Note: the PDK is modified. The flow below ran on IHP SG13G2 with a modified .lib file, in which the cells' delays, pin capacitances and power were randomly rescaled. The results are therefore not those of the original IHP SG13G2. The other PDK files (.lef, .gds, wire RC) are unchanged.

$ cat config.mk
export PLATFORM = ihp-sg13g2
export DESIGN_NAME = mem_port_arbiter
export DESIGN_NICKNAME = d
export VERILOG_FILES = /design/src/rtl/mem_port_arbiter.sv
export SDC_FILE = /design/constraint.sdc
export NUM_CORES = 1
export LEC_CHECK = 0
export BUFFER_PORTS_ARGS = -buffer_cell sg13g2_buf_1
export CAP_MARGIN = 10
export CORE_ASPECT_RATIO = 0.9
export CORE_MARGIN = 25
export CORE_UTILIZATION = 31
export DETAILED_ROUTE_END_ITERATION = 8
export HOLD_SLACK_MARGIN = 0.1
export LIB_FILES = /design/modified/sg13g2_stdcell_typ_1p20V_25C.lib
export PLACE_DENSITY = 0.85
export SYNTH_ARGS = -nofsm -noshare
export SYNTH_HDL_FRONTEND = slang
export SYNTH_SLANG_ARGS = --single-unit
$ cat constraint.sdc
create_clock -name clk -period 0.9 [get_ports clk]
set_input_delay 0.18 -clock clk [delete_from_list [all_inputs] [get_ports clk]]
set_output_delay 0.18 -clock clk [all_outputs]
set_load 0.02 [all_outputs]
$ cat src/rtl/mem_port_arbiter.sv
// Round-robin arbiter sharing one word-wide memory port among NUM_REQ requesters.
// A grant stays locked to its owner for as long as the owner holds ce.
module mem_port_arbiter #(
  parameter int NUM_REQ  = 4,
  parameter int ADDR_W   = 32,
  parameter int DATA_W   = 32,
  parameter int MAX_HOLD = 0
) (
  input  logic                      clk,
  input  logic                      rst,
  input  logic [NUM_REQ-1:0]        req_ce_i,
  input  logic [NUM_REQ-1:0]        req_we_i,
  input  logic [NUM_REQ*ADDR_W-1:0] req_addr_i,
  input  logic [NUM_REQ*4-1:0]      req_width_i,
  input  logic [NUM_REQ*DATA_W-1:0] req_data_i,
  output logic [NUM_REQ-1:0]        req_ready_o,
  output logic [DATA_W-1:0]         req_data_o,
  output logic                      mem_ce_o,
  output logic                      mem_we_o,
  output logic [ADDR_W-1:0]         mem_addr_o,
  output logic [3:0]                mem_width_o,
  output logic [DATA_W-1:0]         mem_data_o,
  input  logic [DATA_W-1:0]         mem_data_i,
  input  logic                      mem_ready_i,
  output logic [NUM_REQ-1:0]        grant_o,
  output logic                      hold_err_o
);

  localparam int IDX_W = (NUM_REQ > 1) ? $clog2(NUM_REQ) : 1;
  localparam int CNT_W = (MAX_HOLD < 65535) ? 16 : 32;
  localparam logic [CNT_W-1:0] HOLD_LIM = CNT_W'(MAX_HOLD);
  localparam logic [IDX_W-1:0] LAST_RST = IDX_W'(NUM_REQ - 1);

  localparam logic [0:0] S_IDLE = 1'b0;
  localparam logic [0:0] S_BUSY = 1'b1;

  logic [0:0]       state_q, state_d;
  logic [IDX_W-1:0] owner_q, owner_d;
  logic [IDX_W-1:0] last_q, last_d;
  logic [CNT_W-1:0] hold_cnt_q, hold_cnt_d;
  logic             hold_err_q, hold_err_d;

  logic [IDX_W-1:0] search_base;
  logic [IDX_W-1:0] cand;
  logic [IDX_W-1:0] win_idx;
  logic             win_found;
  logic             owner_ce;

  function automatic logic [CNT_W-1:0] sat_inc(input logic [CNT_W-1:0] v);
    logic [CNT_W-1:0] r;
    r = (v == {CNT_W{1'b1}}) ? v : v + 1'b1;
    return r;
  endfunction

  assign owner_ce = req_ce_i[owner_q];

  // Rotating search: starts after the last owner from IDLE, after the current owner on release
  always_comb begin
    search_base = (state_q == S_BUSY) ? owner_q : last_q;
    win_found   = 1'b0;
    win_idx     = '0;
    cand        = '0;
    for (int k = 1; k <= NUM_REQ; k++) begin
      cand = IDX_W'((int'(search_base) + k) % NUM_REQ);
      if (!win_found && req_ce_i[cand]) begin
        win_found = 1'b1;
        win_idx   = cand;
      end
    end
  end

  always_comb begin
    state_d    = state_q;
    owner_d    = owner_q;
    last_d     = last_q;
    hold_cnt_d = hold_cnt_q;
    hold_err_d = hold_err_q;
    case (state_q)
      S_IDLE: begin
        if (win_found) begin
          state_d    = S_BUSY;
          owner_d    = win_idx;
          hold_cnt_d = '0;
        end
      end
      default: begin
        if (owner_ce) begin
          hold_cnt_d = sat_inc(hold_cnt_q);
          if (MAX_HOLD != 0 && hold_cnt_d >= HOLD_LIM) begin
            hold_err_d = 1'b1;
          end
        end else begin
          // Release cycle: hand off directly to a pending requester when there is one
          last_d = owner_q;
          if (win_found) begin
            owner_d    = win_idx;
            hold_cnt_d = '0;
          end else begin
            state_d = S_IDLE;
          end
        end
      end
    endcase
  end

  always_ff @(posedge clk) begin
    if (rst) begin
      state_q    <= S_IDLE;
      owner_q    <= '0;
      last_q     <= LAST_RST;
      hold_cnt_q <= '0;
      hold_err_q <= 1'b0;
    end else begin
      state_q    <= state_d;
      owner_q    <= owner_d;
      last_q     <= last_d;
      hold_cnt_q <= hold_cnt_d;
      hold_err_q <= hold_err_d;
    end
  end

  // Port mux is gated by rst so a reset mid-burst drops the memory port in the same cycle
  always_comb begin
    mem_ce_o    = 1'b0;
    mem_we_o    = 1'b0;
    mem_addr_o  = '0;
    mem_width_o = '0;
    mem_data_o  = '0;
    req_ready_o = '0;
    grant_o     = '0;
    if (!rst && state_q == S_BUSY) begin
      grant_o[owner_q] = 1'b1;
      mem_addr_o       = req_addr_i[int'(owner_q)*ADDR_W +: ADDR_W];
      mem_width_o      = req_width_i[int'(owner_q)*4 +: 4];
      mem_data_o       = req_data_i[int'(owner_q)*DATA_W +: DATA_W];
      if (owner_ce) begin
        mem_ce_o             = 1'b1;
        mem_we_o             = req_we_i[owner_q];
        req_ready_o[owner_q] = mem_ready_i;
      end
    end
  end

  assign req_data_o = mem_data_i;
  assign hold_err_o = hold_err_q;

endmodule

$ cat ihp-sg13g2_excerpts/config.mk
# Some lines of ihp-sg13g2/config.mk
# A value set with ?= is a default, which the design's own settings replace.
export DONT_USE_CELLS += \
sg13g2_lgcp_1 \
sg13g2_sighold \
sg13g2_slgcp_1 \
sg13g2_dfrbp_2
export IO_PLACER_V ?= Metal2
export IO_PLACER_H ?= Metal3
export MIN_ROUTING_LAYER    ?= Metal2
export MAX_ROUTING_LAYER    ?= Metal5
$ cat ihp-sg13g2_excerpts/tech.lef
# Some lines of ihp-sg13g2/lef/sg13g2_tech.lef
LAYER Metal1
  TYPE ROUTING ;
  DIRECTION HORIZONTAL ;
  PITCH 0.42 ;
  WIDTH 0.16 ;
END Metal1
LAYER Metal2
  TYPE ROUTING ;
  DIRECTION VERTICAL ;
  PITCH 0.48 ;
  WIDTH 0.20 ;
END Metal2
LAYER Metal3
  TYPE ROUTING ;
  DIRECTION HORIZONTAL ;
  PITCH 0.42 ;
  WIDTH 0.20 ;
END Metal3
LAYER Metal4
  TYPE ROUTING ;
  DIRECTION VERTICAL ;
  PITCH 0.48 ;
  WIDTH 0.20 ;
END Metal4
LAYER Metal5
  TYPE ROUTING ;
  DIRECTION HORIZONTAL ;
  PITCH 0.42 ;
  WIDTH 0.20 ;
END Metal5
# Some lines of ihp-sg13g2/lef/sg13g2_stdcell.lef
SITE CoreSite
  CLASS CORE ;
  SIZE 0.48 BY 3.78 ;
END CoreSite
$ cat ihp-sg13g2_excerpts/setRC.tcl
# Some lines of ihp-sg13g2/setRC.tcl
# kohm/um and pF/um, for estimates until the routed wires are extracted.
set_layer_rc -layer Metal2 -resistance 2.53519E-03 -capacitance 1.69121E-04
set_layer_rc -layer Metal3 -resistance 1.54329E-03 -capacitance 1.82832E-04
set_layer_rc -layer Metal4 -resistance 6.31424E-04 -capacitance 1.66454E-04
set_layer_rc -layer Metal5 -resistance 6.84051E-04 -capacitance 8.57431E-05
set_wire_rc -signal -resistance 2.07259E-03 -capacitance 1.73072E-04
set_wire_rc -clock -resistance 2.48603E-03 -capacitance 1.44812E-04
$ cat ihp-sg13g2_excerpts/modified/cells.lib
/* modified .lib (not the original values) */
/* An excerpt, not the whole library; the values are the modified ones that the flow read. It holds,
   for a selection of cell families, the type with the most total area after synthesis of run 1. It
   also covers part of the worst setup path after layout of run 1. Some of that path's arcs have
   their delay table, with only the index points near the path's slews and loads. Of an arc's
   conditions, only those that set its delay on the path are kept. Further tables are examples, with
   their first few index points only. Everything else is left out. */
/* /design/modified/sg13g2_stdcell_typ_1p20V_25C.lib (modified) */
library (sg13g2_stdcell_typ_1p20V_25C) {
  delay_model : table_lookup;
  capacitive_load_unit (1,pf);
  leakage_power_unit : "1pW";
  time_unit : "1ns";
  voltage_unit : "1V";
  nom_voltage : 1.2;
  power_lut_template (POWER_7x7ds1) {
    variable_1 : input_transition_time;
    variable_2 : total_output_net_capacitance;
  }
  lu_table_template (TIMING_DELAY_7x7ds1) {
    variable_1 : input_net_transition;
    variable_2 : total_output_net_capacitance;
  }
  cell (sg13g2_a21oi_1) {
    area : 9.072;
    cell_leakage_power : 174.005;
    pin (Y) {
      direction : "output";
      function : "!((A1*A2)+B1)";
      timing () {
        related_pin : "A1";
        timing_sense : negative_unate;
        timing_type : combinational;
        cell_rise (TIMING_DELAY_7x7ds1) {
          index_1 ("0.0186, 0.0966, 0.174");
          index_2 ("0.001, 0.0234, 0.039");
          values ( \
            "0.0445647, 0.169768, 0.255299", \
            "0.0690154, 0.200604, 0.286538", \
            "0.0823998, 0.226529, 0.313557" \
          );
        }
      }
    }
    pin (A1) {
      direction : "input";
      capacitance : 0.00355643;
      rise_capacitance : 0.00352339;
      fall_capacitance : 0.00358947;
    }
    pin (A2) {
      direction : "input";
      capacitance : 0.0035984;
      rise_capacitance : 0.00365307;
      fall_capacitance : 0.00354373;
    }
    pin (B1) {
      direction : "input";
      capacitance : 0.00339638;
      rise_capacitance : 0.00347958;
      fall_capacitance : 0.00331319;
    }
  }
  cell (sg13g2_and2_1) {
    area : 9.072;
    cell_leakage_power : 250.45;
    pin (X) {
      direction : "output";
      function : "(A*B)";
      timing () {
        related_pin : "A";
        timing_sense : positive_unate;
        timing_type : combinational;
        cell_fall (TIMING_DELAY_7x7ds1) {
          index_1 ("0.0186, 0.0966");
          index_2 ("0.001, 0.0234, 0.039");
          values ( \
            "0.0372111, 0.0741167, 0.0971665", \
            "0.0593588, 0.0971843, 0.120327" \
          );
        }
      }
      internal_power () {
        related_pin : "B";
        rise_power (POWER_7x7ds1) {
          index_1 ("0.0186, 0.0966");
          index_2 ("0.001, 0.0234");
          values ( \
            "0.00643649, 0.006768", \
            "0.00623342, 0.00653018" \
          );
        }
      }
    }
    pin (A) {
      direction : "input";
      capacitance : 0.0033816;
      rise_capacitance : 0.00338401;
      fall_capacitance : 0.00337918;
    }
    pin (B) {
      direction : "input";
      capacitance : 0.00337304;
      rise_capacitance : 0.00344403;
      fall_capacitance : 0.00330204;
    }
  }
  cell (sg13g2_buf_1) {
    area : 7.2576;
    cell_leakage_power : 218.428;
    pin (X) {
      direction : "output";
      function : "A";
      internal_power () {
        related_pin : "A";
        rise_power (POWER_7x7ds1) {
          index_1 ("0.0186, 0.0966");
          index_2 ("0.001, 0.0234, 0.039");
          values ( \
            "0.00777161, 0.00832921, 0.00831489", \
            "0.00740255, 0.00785959, 0.00796404" \
          );
        }
      }
    }
    pin (A) {
      direction : "input";
      capacitance : 0.00194652;
      rise_capacitance : 0.00197175;
      fall_capacitance : 0.00192128;
    }
  }
  cell (sg13g2_buf_16) {
    area : 45.36;
    pin (X) {
      direction : "output";
      function : "A";
      timing () {
        related_pin : "A";
        timing_sense : positive_unate;
        timing_type : combinational;
        cell_rise (TIMING_DELAY_7x7ds1) {
          index_1 ("0.0186, 0.0966");
          index_2 ("0.001, 0.3744");
          values ( \
            "0.0436563, 0.101355", \
            "0.0730158, 0.131645" \
          );
        }
      }
    }
    pin (A) {
      direction : "input";
      capacitance : 0.0146629;
      rise_capacitance : 0.0149088;
      fall_capacitance : 0.014417;
    }
  }
  cell (sg13g2_buf_8) {
    area : 23.5872;
    pin (X) {
      direction : "output";
      function : "A";
      timing () {
        related_pin : "A";
        timing_sense : positive_unate;
        timing_type : combinational;
        cell_rise (TIMING_DELAY_7x7ds1) {
          index_1 ("0.0186, 0.0966, 0.174");
          index_2 ("0.001, 0.1872, 0.312");
          values ( \
            "0.0435789, 0.100395, 0.134611", \
            "0.0730692, 0.130802, 0.164902", \
            "0.0922553, 0.15152, 0.185546" \
          );
        }
        cell_fall (TIMING_DELAY_7x7ds1) {
          index_1 ("0.0186, 0.0966");
          index_2 ("0.001, 0.1872, 0.312");
          values ( \
            "0.0491718, 0.100296, 0.128156", \
            "0.0781544, 0.130222, 0.158129" \
          );
        }
      }
    }
    pin (A) {
      direction : "input";
      capacitance : 0.00736657;
      rise_capacitance : 0.00748961;
      fall_capacitance : 0.00724354;
    }
  }
  cell (sg13g2_dfrbpq_1) {
    area : 48.9888;
    cell_leakage_power : 1388.6;
    pin (Q) {
      direction : "output";
      function : "IQ";
    }
    pin (CLK) {
      direction : "input";
      capacitance : 0.00276968;
      rise_capacitance : 0.00296935;
      fall_capacitance : 0.00253673;
    }
    pin (D) {
      direction : "input";
      capacitance : 0.00141962;
      rise_capacitance : 0.00140953;
      fall_capacitance : 0.00142972;
    }
    pin (RESET_B) {
      direction : "input";
      capacitance : 0.00508666;
      rise_capacitance : 0.00509659;
      fall_capacitance : 0.00507838;
    }
    ff (IQ,IQN) {
      clear : "RESET_B'";
      clocked_on : "CLK";
      next_state : "D";
    }
  }
  cell (sg13g2_dfrbpq_2) {
    area : 50.8032;
    pin (Q) {
      direction : "output";
      function : "IQ";
      timing () {
        related_pin : "CLK";
        timing_sense : non_unate;
        timing_type : rising_edge;
        cell_rise (TIMING_DELAY_7x7ds1) {
          index_1 ("0.0186, 0.0966");
          index_2 ("0.001, 0.0468, 0.078");
          values ( \
            "0.125609, 0.179434, 0.212103", \
            "0.153771, 0.207589, 0.240233" \
          );
        }
      }
    }
    pin (CLK) {
      direction : "input";
      capacitance : 0.00277906;
      rise_capacitance : 0.00297907;
      fall_capacitance : 0.00254571;
    }
    pin (D) {
      direction : "input";
      capacitance : 0.00142328;
      rise_capacitance : 0.00141333;
      fall_capacitance : 0.00143324;
    }
    pin (RESET_B) {
      direction : "input";
      capacitance : 0.00513072;
      rise_capacitance : 0.00514108;
      fall_capacitance : 0.00512209;
    }
    ff (IQ,IQN) {
      clear : "RESET_B'";
      clocked_on : "CLK";
      next_state : "D";
    }
  }
  cell (sg13g2_inv_1) {
    area : 5.4432;
    cell_leakage_power : 131.677;
    pin (Y) {
      direction : "output";
      function : "!(A)";
      timing () {
        related_pin : "A";
        timing_sense : negative_unate;
        timing_type : combinational;
        cell_rise (TIMING_DELAY_7x7ds1) {
          index_1 ("0.0186, 0.0966");
          index_2 ("0.001, 0.0234, 0.039");
          values ( \
            "0.0123388, 0.0509381, 0.0768822", \
            "0.0239, 0.0764274, 0.103405" \
          );
        }
      }
    }
    pin (A) {
      direction : "input";
      capacitance : 0.0031542;
      rise_capacitance : 0.00321112;
      fall_capacitance : 0.00309728;
    }
  }
  cell (sg13g2_mux4_1) {
    area : 38.1024;
    cell_leakage_power : 985.747;
    pin (X) {
      direction : "output";
      function : "(A0*(!S0*!S1))+(A1*(S0*!S1))+(A2*(!S0*S1))+(A3*(S0*S1))";
      timing () {
        related_pin : "S0";
        timing_sense : negative_unate;
        timing_type : combinational;
        when : "(A2 * !A3 * S1)";
        cell_fall (TIMING_DELAY_7x7ds1) {
          index_1 ("0.0186, 0.0966");
          index_2 ("0.001, 0.0234");
          values ( \
            "0.187042, 0.264748", \
            "0.225051, 0.302622" \
          );
        }
      }
      internal_power () {
        related_pin : "S1";
        rise_power (POWER_7x7ds1) {
          index_1 ("0.0186, 0.0966");
          index_2 ("0.001, 0.0234, 0.039");
          values ( \
            "0.00877503, 0.00912809, 0.00918202", \
            "0.00912125, 0.00954888, 0.00957696" \
          );
        }
      }
    }
    pin (A0) {
      direction : "input";
      capacitance : 0.00364494;
      rise_capacitance : 0.0037019;
      fall_capacitance : 0.00358799;
    }
    pin (A1) {
      direction : "input";
      capacitance : 0.00361526;
      rise_capacitance : 0.00366872;
      fall_capacitance : 0.00356181;
    }
    pin (A2) {
      direction : "input";
      capacitance : 0.00364318;
      rise_capacitance : 0.00369787;
      fall_capacitance : 0.00358848;
    }
    pin (A3) {
      direction : "input";
      capacitance : 0.00372408;
      rise_capacitance : 0.00377724;
      fall_capacitance : 0.00367091;
    }
    pin (S0) {
      direction : "input";
      capacitance : 0.0108059;
      rise_capacitance : 0.0128782;
      fall_capacitance : 0.00873364;
    }
    pin (S1) {
      direction : "input";
      capacitance : 0.00657365;
      rise_capacitance : 0.00664602;
      fall_capacitance : 0.00650127;
    }
  }
  cell (sg13g2_nand2_1) {
    area : 7.2576;
    cell_leakage_power : 112.931;
    pin (Y) {
      direction : "output";
      function : "!(A*B)";
      timing () {
        related_pin : "A";
        timing_sense : negative_unate;
        timing_type : combinational;
        cell_rise (TIMING_DELAY_7x7ds1) {
          index_1 ("0.0186, 0.0966, 0.174");
          index_2 ("0.001, 0.0234, 0.039");
          values ( \
            "0.0140852, 0.0538534, 0.0806595", \
            "0.0270975, 0.0802981, 0.10806", \
            "0.0335912, 0.101251, 0.132329" \
          );
        }
      }
    }
    pin (A) {
      direction : "input";
      capacitance : 0.00320338;
      rise_capacitance : 0.00324968;
      fall_capacitance : 0.00315708;
    }
    pin (B) {
      direction : "input";
      capacitance : 0.00330571;
      rise_capacitance : 0.00343659;
      fall_capacitance : 0.00317482;
    }
  }
  cell (sg13g2_nor2_1) {
    area : 7.2576;
    cell_leakage_power : 141.799;
    pin (Y) {
      direction : "output";
      function : "!(A+B)";
      timing () {
        related_pin : "A";
        timing_sense : negative_unate;
        timing_type : combinational;
        cell_rise (TIMING_DELAY_7x7ds1) {
          index_1 ("0.0186, 0.0966");
          index_2 ("0.001, 0.0234, 0.039");
          values ( \
            "0.0390115, 0.160813, 0.244307", \
            "0.0610179, 0.189757, 0.273533" \
          );
        }
      }
    }
    pin (A) {
      direction : "input";
      capacitance : 0.0026758;
      rise_capacitance : 0.00265072;
      fall_capacitance : 0.00270088;
    }
    pin (B) {
      direction : "input";
      capacitance : 0.00256877;
      rise_capacitance : 0.00263364;
      fall_capacitance : 0.0025039;
    }
  }
  cell (sg13g2_o21ai_1) {
    area : 9.072;
    cell_leakage_power : 217.821;
    pin (Y) {
      direction : "output";
      function : "!((A1+A2)*B1)";
      timing () {
        related_pin : "A1";
        timing_sense : negative_unate;
        timing_type : combinational;
        cell_rise (TIMING_DELAY_7x7ds1) {
          index_1 ("0.0186, 0.0966");
          index_2 ("0.001, 0.0234, 0.039");
          values ( \
            "0.0327523, 0.109577, 0.162182", \
            "0.0467207, 0.125456, 0.178199" \
          );
        }
      }
    }
    pin (A1) {
      direction : "input";
      capacitance : 0.00313554;
      rise_capacitance : 0.00322169;
      fall_capacitance : 0.0030494;
    }
    pin (A2) {
      direction : "input";
      capacitance : 0.00310676;
      rise_capacitance : 0.00328061;
      fall_capacitance : 0.0029329;
    }
    pin (B1) {
      direction : "input";
      capacitance : 0.00298496;
      rise_capacitance : 0.00306865;
      fall_capacitance : 0.00290127;
    }
  }
  cell (sg13g2_or2_1) {
    area : 9.072;
    cell_leakage_power : 237.833;
    pin (X) {
      direction : "output";
      function : "(A+B)";
      timing () {
        related_pin : "A";
        timing_sense : positive_unate;
        timing_type : combinational;
        cell_rise (TIMING_DELAY_7x7ds1) {
          index_1 ("0.0186, 0.0966, 0.174");
          index_2 ("0.001, 0.0234");
          values ( \
            "0.0332564, 0.0721812", \
            "0.0551829, 0.0944165", \
            "0.0693232, 0.10907" \
          );
        }
      }
    }
    pin (A) {
      direction : "input";
      capacitance : 0.00254281;
      rise_capacitance : 0.00253308;
      fall_capacitance : 0.00255254;
    }
    pin (B) {
      direction : "input";
      capacitance : 0.00236603;
      rise_capacitance : 0.00241943;
      fall_capacitance : 0.00231263;
    }
  }
  cell (sg13g2_tiehi) {
    area : 7.2576;
    cell_leakage_power : 102.196;
    pin (L_HI) {
      direction : "output";
      function : "1";
    }
  }
}
Results with the modified .lib:
[Cells and area after synthesis of run 1, for the excerpt's cell types]
Instances and area
  mux4_1: count 69, total area 2629.1 um2
  and2_1: count 72, total area 653.2 um2
  buf_1: count 42, total area 304.8 um2
  dfrbpq_1: count 5, total area 244.9 um2
  buf_8: count 4, total area 94.3 um2
  nor2_1: count 9, total area 65.3 um2
  buf_16: count 1, total area 45.4 um2
  a21oi_1: count 4, total area 36.3 um2
  or2_1: count 4, total area 36.3 um2
  nand2_1: count 4, total area 29.0 um2
  o21ai_1: count 3, total area 27.2 um2
  inv_1: count 2, total area 10.9 um2
  tiehi: count 1, total area 7.3 um2
  other types (12): count 35, total area 430.0 um2
  all cells: count 255, total area 4614.0 um2

[Slew, load and delay along the final worst setup path of run 1]
Loads are pin plus wire capacitance. Wire resistance can move a delay away from a plain table lookup.
Launch
  path type: reg2out
  launch clock arrival: 0.1192 ns
Arcs
  dfrbpq_2: timing arc CLK -> Q, edges rise -> rise, input wire delay 0.0000 ns, slew at the input 0.0231 ns, output load 0.0175 pF, cell delay 0.1466 ns, output arrival 0.2657 ns
  buf_8: timing arc A -> X, edges rise -> rise, input wire delay 0.0001 ns, slew at the input 0.0362 ns, output load 0.0742 pF, cell delay 0.0720 ns, output arrival 0.3378 ns
  buf_16: timing arc A -> X, edges rise -> rise, input wire delay 0.0007 ns, slew at the input 0.0383 ns, output load 0.1332 pF, cell delay 0.0702 ns, output arrival 0.4087 ns
  buf_16: timing arc A -> X, edges rise -> rise, input wire delay 0.0033 ns, slew at the input 0.0364 ns, output load 0.0473 pF, cell delay 0.0571 ns, output arrival 0.4690 ns
  mux4_1: timing arc S0 -> X, edges rise -> fall, input wire delay 0.0018 ns, slew at the input 0.0202 ns, output load 0.0168 pF, cell delay 0.2423 ns, output arrival 0.7131 ns
  and2_1: timing arc A -> X, edges fall -> fall, input wire delay 0.0004 ns, slew at the input 0.0786 ns, output load 0.0165 pF, cell delay 0.0800 ns, output arrival 0.7936 ns
  buf_8: timing arc A -> X, edges fall -> fall, input wire delay 0.0004 ns, slew at the input 0.0400 ns, output load 0.0292 pF, cell delay 0.0646 ns, output arrival 0.8586 ns
End of the path
  arrival time: 0.8595 ns
  data required time: 0.7200 ns
  path slack: -0.1395 ns

Results with the modified .lib:
==> impl_summary.txt, run 1 <==
----------------------------------------------------
[STA]
  Period utilization ... 116%
  Total count of hold-check failures in the final report ... 0
  Final Slew Violations ... 0
  Worst setup skew after layout ... 0.0000992 ns
  Final setup margin ... -0.140 ns
  Relative slew margins ... 93.4%
  Time the worst path needs with I/O delays and setup ... 1.04 ns
  Unrepaired setup endpoints after global routing ... true
  Final setup violating endpoints ... 75
  Transition at the pin with the smallest max-transition slack ... 0.166 ns
  Max frequency ... 962 MHz
  Number of max-fanout violations in the final report ... 0
  Setup TNS ... -5.47 ns

[GRT]
  Largest net degree at the start of global routing ... 9
  Number of antenna violations at the first check in global routing ... 0
  Via count of the first global-routing pass ... 4324
  GRT Total Usage ... 13.4%
  Total overflow reported by the global router ... 0
  First-pass GRT wire length ... 41600 um

[Logic synthesis]
  Area fraction in and, or, nand and nor cells after synthesis ... 19.5%
  Synth Warn # ... 1
  Xor/xnor cell area share of the yosys netlist ... 0%
  Number of distinct library cells after synthesis ... 25
  Avg Inst Size Synth ... 18.1 um2
  Biggest area contributors in the synthesized netlist ... sg13g2_mux4_1, sg13g2_and2_1, sg13g2_buf_1
  Fraction of synthesized cell area taken by the top area cell type ... 57.0%
  Share of synthesized area spent on multiplexers ... 59.8%
  Synthesized instance count ... 255
  Proportion of synthesized chip area in sequential cells ... 5.31%
  Synthesized flop and latch total ... 5
  Post-synthesis cell type with the largest combined area ... sg13g2_mux4_1
  Fraction of the mapped netlist area in compound gates ... 2.01%
  Combinational family with the most area after synthesis ... multiplexers
  Area of the mapped netlist ... 4610 um2

[Worst setup path]
  Arrival time at the worst endpoint ... 0.86 ns
  Worst endpoint required time ... 0.72 ns
  Max Fanout on Critical Path ... 8
  Endpoint of the worst-slack reg-to-reg timing path ... owner_q[0]
  Worst reg-to-reg setup slack ... 0.04 ns
  Number of cells traversed by the worst register-to-register path ... 6
  Critical path origin ... owner_q[0]
  Endpoint of the worst setup timing path ... mem_addr_o[21]
  Critical setup path kind ... flop to output pin
  Source of the worst register-to-register timing path ... owner_q[1]
  Capturing element type of the critical path ... output pin
  Type of origin of the critical path ... flop

[Clock tree]
  TritonCTS Buffers ... 3
  Number of buffers on the longest clock path ... 2
  Clk sink count ... 5
  CTS tree ... done
  Clock latency of the later-clocked register in the worst-skew pair ... 0.12 ns
  Post-CTS Hold Buffers ... 0
  H-tree levels ... 1
  Clock root buffer ... sg13g2_buf_4
  Clock input transition at the sequential cells of the worst setup and hold paths ... 0.02 ns

[Cells and area]
  Area growth from synthesis to layout ... 136%
  Fraction of final layout cells sized beyond drive strength 1 ... 30.0%
  Post-route non-filler standard cell count ... 690
  Nets ... 1006
  Final instance area ... 10900 um2
  Multi-input combinational cell area ... 3820 um2
  # diodes ... 0
  Sequential cell area ... 250 um2
  Number of fill cells ... 541

[Detailed routing]
  Post-detailed-route wirelength per cell ... 47.9 um
  Routed vias/inst ... 6.31
  Total DRC errors in the routed layout ... 0
  Detailed Route Iter0 Violations ... 451
  Via count ... 4351
  Number of detailed-routing iterations run before antenna repair ... 5
  Remaining antenna violation count after routing ... 0
  Total Wirelength ... 33100 um

[Pwr]
  Power spent charging and discharging nets ... 1.61 mW
  Static leakage power ... 764 nW
  Power density over the cells ... 550 nW/um2
  Relative contribution of the clock network to total power ... 3.8%
  Part of the total power dissipated in sequential elements ... 5.0%
  Portion of total power attributed to combinational logic ... 91.2%
  Switching share of power ... 26.8%
  Cell internal pwr ... 4.39 mW
  Max rail drop VDD ... 9.14 mV

[Place]
  I/O Buffers ... 360
  DP Area ... 7530 um2
  Final weighted congestion in routability-driven placement ... 0.684
  Pre-CTS setup slack ... -0.112 ns
  Number of placed cells counting well taps ... 665
  DPL Wire Length ... 23400 um

[Die]
  Width of the die ... 179 um
  Die outline area ... 29600 um2
  Num rows ... 30
  Chip Height ... 166 um
  Initial Utilization ... 31.7%
  Number of well taps ... 0
  Core area ... 14500 um2
  Ports ... 426

[Worst hold path]
  Worst min-delay path category ... input pin to flop

[Status]
  Violated checks ... negative setup slack
  Result of the run ... complete, but fails checks

[Flow run]
  Max-cap violation count ... 0

----------------------------------------------------
==> metrics by stage <==
stage / util, % / hold WS, ns / total power, mW
after floorplan: - / 0.225 / 2.50
after global placement: 51.8 / 0.294 / 3.27
after detailed placement: 51.8 / 0.302 / 3.34
after CTS: 71.9 / 0.256 / 5.50
after global routing: 75.1 / 0.268 / 6.18
final: 75.1 / 0.263 / 6.01
==> cell families after synthesis <==
kind of cell,Yosys count
AND/OR/NAND/NOR,101
other,2
AO/OA/AOI/OAI,9
multiplexers,76
flip-flops,5
buffers and inverters,62
==> flip-flops by register name (all words and copies together), names as in the netlist <==
register and cells:
last_q 2, owner_q 2, state_q 1
==> synth_stat cells, drive strengths merged <==
library cell   n
nand2          4
tielo          1
mux4          69
o21ai          3
dfrbpq         5
and2          72
buf           60
a21oi          4
nand2b         4
nand3          1
a221oi         2
tiehi          1
inv            2
nor2b          3
nor2           9
nor3           3
mux2           7
nand3b         1
or2            4
==> how the worst min path moves through the flow <==
stage                    from   endpoint  slack, ns  depth (start not counted)
floorplan                 rst    state_q       0.23                          1
global placement    last_q[1]  last_q[1]       0.29                          2
detailed placement  last_q[0]  last_q[0]       0.30                          2
CTS                       rst    state_q       0.26                          3
global route              rst    state_q       0.27                          3
finish                    rst    state_q       0.26                          3
==> critical path, stage by stage (launching register included) <==
cell and delay (ns):
sg13g2_dfrbpq_2 0.15, sg13g2_buf_8 0.07, sg13g2_buf_16 0.07, sg13g2_buf_16 0.06, sg13g2_mux4_1 0.24, sg13g2_and2_1 0.08
sg13g2_buf_8 0.06
==> layer usage <==
layer   track usage [%]  vias to the layer above  wire, um
Metal2             33.7                     2095     16700
Metal1                -                     1880         -
Metal3             19.4                      364     13300
Metal5                0                        -        82
Metal4             1.92                       12      2970
==> final cells by class <==
class	instances	area share, %
clock buffers	3	0.399
inverters	2	0.0998
flip-flops and latches	5	2.30
tie cells	6	0.399
repair buffers	487	61.7
multi-input cells	186	35.1
clock inverters	1	0.0499
==> power groups by stage <==
stage	Clock [mW]	Sequential, mW	Combinational [mW]
3_3_place_gp	0	0.297	2.97
3_5_place_dp	0	0.298	3.04
6_report	0.228	0.302	5.48
4_1_cts	0.233	0.303	4.96
2_1_floorplan	0	0.289	2.21
5_1_grt	0.251	0.305	5.62
==> placed cells by master, fill, tap and decap left out, drive strengths merged, types with 2 or more instances in the layout <==
master	synthesis	routed
nor2	9	9
and2	72	72
nand2	4	4
o21ai	3	3
mux4	69	69
nor2b	3	3
nor3	3	3
nand2b	4	4
a21oi	4	4
dfrbpq	5	5
mux2	7	7
or2	4	4
tiehi	1	5
buf	60	490
a221oi	2	2
inv	2	3
==> what timing repair did <==
action | in CTS | in global routing
setup buffers | 17 | 10
setup endpoints to repair | 80 | 82
pin swaps | 34 | 25
resized for setup | 319 | 63
hold endpoints to repair | 0 | 0
Note: power is estimated with default switching activity, not from simulation.
==> run 2: changes to the inputs <==
- CELL_PAD_IN_SITES_DETAIL_PLACEMENT: not set -> 0
- CELL_PAD_IN_SITES_GLOBAL_PLACEMENT: not set -> 1
- CORE_UTILIZATION: 31 -> 20
- GPL_TIMING_DRIVEN: not set -> 0
- PLACE_DENSITY: 0.85 -> 0.84
- SLEW_MARGIN: not set -> 20
Results with the modified .lib:
==> run 2 against run 1 <==
Effect of this change:
- the flow still finishes with violations (negative setup slack)
- final cell count rose by 4.3%
- maximum frequency fell by 0.97%
- critical endpoint is now mem_data_o[5]
- critical path depth rose by 3
- hold slack improved by 0.0016 ns
- flip-flop and latch count did not move
==> impl_summary.txt, run 2 (synthesis gave the netlist of run 1 again) <==
----------------------------------------------------
[Clock tree]
  Post-CTS Hold Buffers ... 0
  CTS tree ... done
  Number of buffers on the longest clock path ... 2
  Clock latency of the later-clocked register in the worst-skew pair ... 0.09 ns
  TritonCTS Buffers ... 3
  Clk sink count ... 5
  Clock input transition at the sequential cells of the worst setup and hold paths ... 0.02 ns
  H-tree levels ... 1
  Clock root buffer ... sg13g2_buf_8

[Cells and area]
  Multi-input combinational cell area ... 3850 um2
  Most frequent cells in the layout ... sg13g2_buf_1, sg13g2_buf_8, sg13g2_mux4_1, sg13g2_and2_1, sg13g2_buf_16
  Sequential cell area ... 249 um2
  Area growth from synthesis to layout ... 127%
  # diodes ... 0
  Biggest registers after layout ... last_q: 2 flops, owner_q: 2 flops, state_q: 1 flops
  Final instance area ... 10500 um2
  Fraction of final layout cells sized beyond drive strength 1 ... 25.3%
  Most frequent standard cell in the layout excluding fill and tap cells ... sg13g2_buf_1
  Nets ... 1036
  Number of fill cells ... 1293
  Finished Core Util ... 47.0%

[STA]
  Unrepaired setup endpoints after global routing ... true
  Transition at the pin with the smallest max-transition slack ... 0.133 ns
  Worst setup skew after layout ... 0.000969 ns
  Final setup margin ... -0.150 ns
  Total count of hold-check failures in the final report ... 0
  Final Slew Violations ... 0
  Relative slew margins ... 94.7%
  Period utilization ... 117%
  Setup TNS ... -7.62 ns
  Time the worst path needs with I/O delays and setup ... 1.05 ns
  Max frequency ... 953 MHz
  Final setup violating endpoints ... 76
  Number of max-fanout violations in the final report ... 0

[Place]
  Final weighted congestion in routability-driven placement ... 0.665
  DPL Wire Length ... 26600 um
  I/O Buffers ... 392
  DP Area ... 7670 um2

[Worst setup path]
  Capturing element type of the critical path ... output pin
  Critical path's slowest cell ... sg13g2_mux4_1
  Critical path origin ... owner_q[0]
  Arrival time at the worst endpoint ... 0.87 ns
  Worst reg-to-reg setup slack ... 0.02 ns
  Critical setup path kind ... flop to output pin
  Source of the worst register-to-register timing path ... owner_q[1]
  Number of cells traversed by the worst register-to-register path ... 7
  Largest stage delay on the critical path ... 0.20 ns
  Worst endpoint required time ... 0.72 ns
  Type of origin of the critical path ... flop
  Max Fanout on Critical Path ... 6
  Endpoint of the worst-slack reg-to-reg timing path ... last_q[0]
  Cells traversed along the worst timing path ... buf_8, buf_16, buf_16, buf_16, buf_1, buf_8, mux4_1, and2_2, buf_8

[GRT]
  GR Util Metal2 ... 22.7%
  Total overflow reported by the global router ... 0
  Largest net degree at the start of global routing ... 9
  Metal3 track demand over resource in global routing ... 15.0%
  First-pass GRT wire length ... 39600 um
  Number of antenna violations at the first check in global routing ... 0
  Via count of the first global-routing pass ... 4150
  GRT Total Usage ... 9.17%
  Global-route layer with the greatest usage ... Metal2
  Grt Metal4 use ... 0%

[Pwr]
  Static leakage power ... 1580 nW
  Max rail drop VDD ... 11.2 mV
  Power density over the cells ... 526 nW/um2

[Detailed routing]
  Number of detailed-routing iterations run before antenna repair ... 4
  Remaining antenna violation count after routing ... 0
  Routed vias/inst ... 5.27
  Post-detailed-route wirelength per cell ... 42.4 um
  Total DRC errors in the routed layout ... 0
  Via count ... 3795
  Detailed Route Iter0 Violations ... 151
  Total Wirelength ... 30500 um

[Status]
  Result of the run ... complete, but fails checks
  Violated checks ... negative setup slack

[Die]
  Width of the die ... 210 um
  Chip Height ... 194 um
  Die outline area ... 40800 um2
  Num rows ... 37
  Initial Utilization ... 20.7%
  Ports ... 426
  Core area ... 22300 um2
  Number of well taps ... 0

[Worst hold path]
  Start point of the worst hold path ... rst
  Worst min-delay path category ... input pin to flop
  Worst hold stages ... 2
  Min-Delay Endpoint ... state_q

[Flow run]
  Max-cap violation count ... 0

----------------------------------------------------
run 2: cell count changes in the layout (fill, tap and decap cells not counted), moves of 3 or more:
| cell | before | now |
|---|---|---|
| sg13g2_buf_4 | 9 | 15 |
| sg13g2_nor2_1 | 6 | 3 |
| sg13g2_nor2_2 | 3 | 6 |
| sg13g2_and2_2 | 18 | 15 |
| sg13g2_buf_8 | 99 | 94 |
| sg13g2_buf_2 | 28 | 15 |
| sg13g2_buf_1 | 315 | 373 |
| sg13g2_and2_1 | 54 | 57 |
| sg13g2_buf_16 | 39 | 23 |
run 2: how the worst max path moves through the flow:
| stage | to | slack, ns | depth (start not counted) |
|---|---|---|---|
| final | mem_data_o[5] | -0.15 | 9 |
| after global routing | mem_addr_o[31] | -0.19 | 8 |
| after CTS | mem_data_o[22] | -0.14 | 8 |
| after detailed placement | mem_data_o[22] | -0.78 | 8 |
| after global placement | mem_data_o[14] | -0.21 | 7 |
| after floorplan | req_ready_o[3] | -0.01 | 6 |
run 2: power by group:
| group | switching (mW) | internal (mW) | total (mW) |
|---|---|---|---|
| sequential | 0.0108 | 0.284 | 0.294 |
| clock | 0.0732 | 0.335 | 0.410 |
| combinational | 1.42 | 3.39 | 4.81 |
| total | 1.50 | 4.01 | 5.51 |
run 2: through the flow:
step | power, mW | hold slack, ns | worst slack (ns) | cells
3_3_place_gp | 3.30 | 0.299 | -0.206 | 651
3_5_place_dp | 3.43 | 0.302 | -0.776 | 674
5_1_grt | 5.72 | 0.277 | -0.187 | 720
4_1_cts | 5.22 | 0.261 | -0.139 | 704
2_1_floorplan | 2.50 | 0.225 | -0.0139 | 259
6_report | 5.51 | 0.265 | -0.150 | 720
run 2: worst max-delay path: cells and delay by family (launching register included):
family                 cells  cell delay [ns]
and+or+nand+nor            1             0.06
muxes                      1             0.20
DFF                        1             0.13
buffers and inverters      7             0.39
run 2: repair_timing:
action | 4_1_cts | 5_1_grt
setup buffers | 27 | 19
gates cloned | 0 | 0
resized for setup | 271 | 58
endpoints found under the setup margin | 81 | 82
pin swaps | 40 | 21
endpoints found under the hold margin | 0 | 0
run 2: layer usage:
layer	wire length [um]	share of wire, %
Metal5	0	0
Metal4	268	0.88
Metal3	13700	45
Metal2	16500	54
run 2: final cells by class:
class	count	area share (%)
multi-input cells	186	36.7
plain buffers	58	8.76
repair buffers	459	50.9
clock buffers	3	0.675
tie cells	6	0.416
inverters	2	0.104
flip-flops and latches	5	2.37
clock inverters	1	0.0519
==> run 3: changes to the inputs <==
- SETUP_SLACK_MARGIN: not set -> 0.1
Results with the modified .lib:
==> run 3 against run 2 <==
Effect of this change:
- the run still ends with negative setup slack unresolved
- combinational power grew 1%
- die area is the same
- setup slack gained 0.011 ns
- critical endpoint is now mem_addr_o[30]
==> impl_summary.txt, run 3 (synthesis gave the netlist of run 1 again) <==
----------------------------------------------------
[GRT]
  Total overflow reported by the global router ... 0
  Number of antenna violations at the first check in global routing ... 0
  Largest net degree at the start of global routing ... 9
  Via count of the first global-routing pass ... 4044
  GRT Total Usage ... 8.79%
  First-pass GRT wire length ... 38100 um

[Die]
  Width of the die ... 210 um
  Num rows ... 37
  Core area ... 22300 um2
  Chip Height ... 194 um
  Ports ... 426
  Number of well taps ... 0
  Die outline area ... 40800 um2
  Initial Utilization ... 20.7%

[Cells and area]
  Number of fill cells ... 1283
  Most frequent standard cell in the layout excluding fill and tap cells ... sg13g2_buf_1
  Most frequent cells in the layout ... sg13g2_buf_1, sg13g2_buf_8, sg13g2_mux4_1, sg13g2_and2_1, sg13g2_buf_16
  # diodes ... 0
  Nets ... 1030
  Fraction of final layout cells sized beyond drive strength 1 ... 25.5%
  Biggest registers after layout ... last_q: 2 flops, owner_q: 2 flops, state_q: 1 flops
  Area growth from synthesis to layout ... 130%

[STA]
  Final setup violating endpoints ... 75
  Worst-case hold slack ... 0.258 ns
  Max frequency ... 963 MHz
  Transition at the pin with the smallest max-transition slack ... 0.133 ns
  Worst setup skew after layout ... 0.0000647 ns
  Final setup margin ... -0.139 ns
  Final Slew Violations ... 0
  Relative slew margins ... 94.7%
  Time the worst path needs with I/O delays and setup ... 1.04 ns
  Number of max-fanout violations in the final report ... 0
  Unrepaired setup endpoints after global routing ... true
  Period utilization ... 115%
  Total count of hold-check failures in the final report ... 0

[Place]
  DPL Wire Length ... 25800 um
  Pre-CTS setup slack ... -0.865 ns
  Final weighted congestion in routability-driven placement ... 0.646
  I/O Buffers ... 392

[Detailed routing]
  Total Wirelength ... 29000 um
  Detailed Route Iter0 Violations ... 194
  Total DRC errors in the routed layout ... 0
  Routed vias/inst ... 5.14
  Via count ... 3667
  Post-detailed-route wirelength per cell ... 40.6 um
  Remaining antenna violation count after routing ... 0
  Number of detailed-routing iterations run before antenna repair ... 7

[Pwr]
  Part of the total power dissipated in sequential elements ... 5.3%
  Max rail drop VDD ... 8.45 mV
  Relative contribution of the clock network to total power ... 7.3%
  Portion of total power attributed to combinational logic ... 87.4%
  Power spent charging and discharging nets ... 1.48 mW
  Static leakage power ... 1570 nW
  Switching share of power ... 26.5%
  Cell internal pwr ... 4.10 mW
  Power density over the cells ... 526 nW/um2

[Clock tree]
  Clock latency of the later-clocked register in the worst-skew pair ... 0.09 ns
  H-tree levels ... 1
  Number of buffers on the longest clock path ... 2
  Clock input transition at the sequential cells of the worst setup and hold paths ... 0.02 ns
  CTS tree ... done
  Clock root buffer ... sg13g2_buf_8
  Clk sink count ... 5
  TritonCTS Buffers ... 3

[Worst hold path]
  Worst min-delay path category ... input pin to flop

[Worst setup path]
  Cells traversed along the worst timing path ... buf_8, buf_16, buf_16, buf_16, buf_1, mux4_1, and2_2, buf_2
  Crit path buf inv count ... 6
  Max Fanout on Critical Path ... 6
  Critical Path Most Common Cell ... sg13g2_buf_16
  Worst endpoint required time ... 0.72 ns
  CP top delay family ... buffers and inverters
  Critical path's slowest cell ... sg13g2_mux4_1
  Largest stage delay on the critical path ... 0.22 ns
  Arrival time at the worst endpoint ... 0.86 ns
  Critical setup path kind ... flop to output pin
  Type of origin of the critical path ... flop
  Capturing element type of the critical path ... output pin

[Status]
  Violated checks ... negative setup slack
  Result of the run ... complete, but fails checks

[Flow run]
  Max-cap violation count ... 0

----------------------------------------------------
-- run 3: cell types whose count changed in the layout (fill, tap and decap cells not counted), moves of 3 or more --
cell           delta
sg13g2_and2_2     +3
sg13g2_buf_1      -5
sg13g2_buf_4     -11
sg13g2_buf_16     +4
sg13g2_buf_8      +6
sg13g2_and2_1     -3
-- run 3: power by group through the flow --
stage / logic [mW] / clock network [mW] / registers [mW]
final: 4.87 / 0.409 / 0.293
after global routing: 5.07 / 0.432 / 0.294
after CTS: 4.59 / 0.412 / 0.293
after detailed placement: 3.30 / 0 / 0.292
after global placement: 3.16 / 0 / 0.292
after floorplan: 2.36 / 0 / 0.290
-- run 3: metrics by stage --
stage	utilization [%]	std cells	power, mW	instance area, um2	setup TNS [ns]
after global placement	34.6	651	3.45	7710	-10.36
after floorplan	-	259	2.65	4870	0
after detailed placement	35.4	674	3.59	7880	-39.51
after CTS	45.7	696	5.30	10200	-8.39
final	47.6	714	5.57	10600	-7.43
after global routing	47.6	714	5.80	10600	-10.94
-- run 3: timing repair --
| item | CTS | global route |
|---|---|---|
| setup buffers | 18 | 18 |
| gates resized for setup | 277 | 33 |
| pin swaps | 35 | 31 |
| hold buffers | 0 | 0 |
| endpoints found under the setup margin | 82 | 82 |
-- run 3: cell type report --
type / count / area (um2) / area share (%)
buffer: 60 / 989 / 9.33
clock buffer: 3 / 70.8 / 0.667
clock inverter: 1 / 5.44 / 0.0513
inverter: 2 / 10.9 / 0.103
multi-input combinational: 186 / 3850 / 36.3
sequential: 5 / 247 / 2.33
tie: 6 / 43.5 / 0.411
timing repair buffer: 451 / 5390 / 50.8
-- run 3: final timing paths --
| path | startpoint | slack [ns] | cells after the start | end |
|---|---|---|---|---|
| max | owner_q[0] | -0.14 | 8 | mem_addr_o[30] |
| min | rst | 0.26 | 2 | state_q |
| max reg2reg | owner_q[1] | 0.05 | 7 | owner_q[0] |
| min reg2reg | last_q[0] | 0.31 | 2 | last_q[0] |
-- run 3: per-layer routing --
layer   routed length, um  vias up  GRT usage (%)
Metal1                  -     1937              -
Metal2              14500     1685           20.0
Metal3              14300       45           15.5
Metal4                279        0          0.154
Metal5                  0        -              0
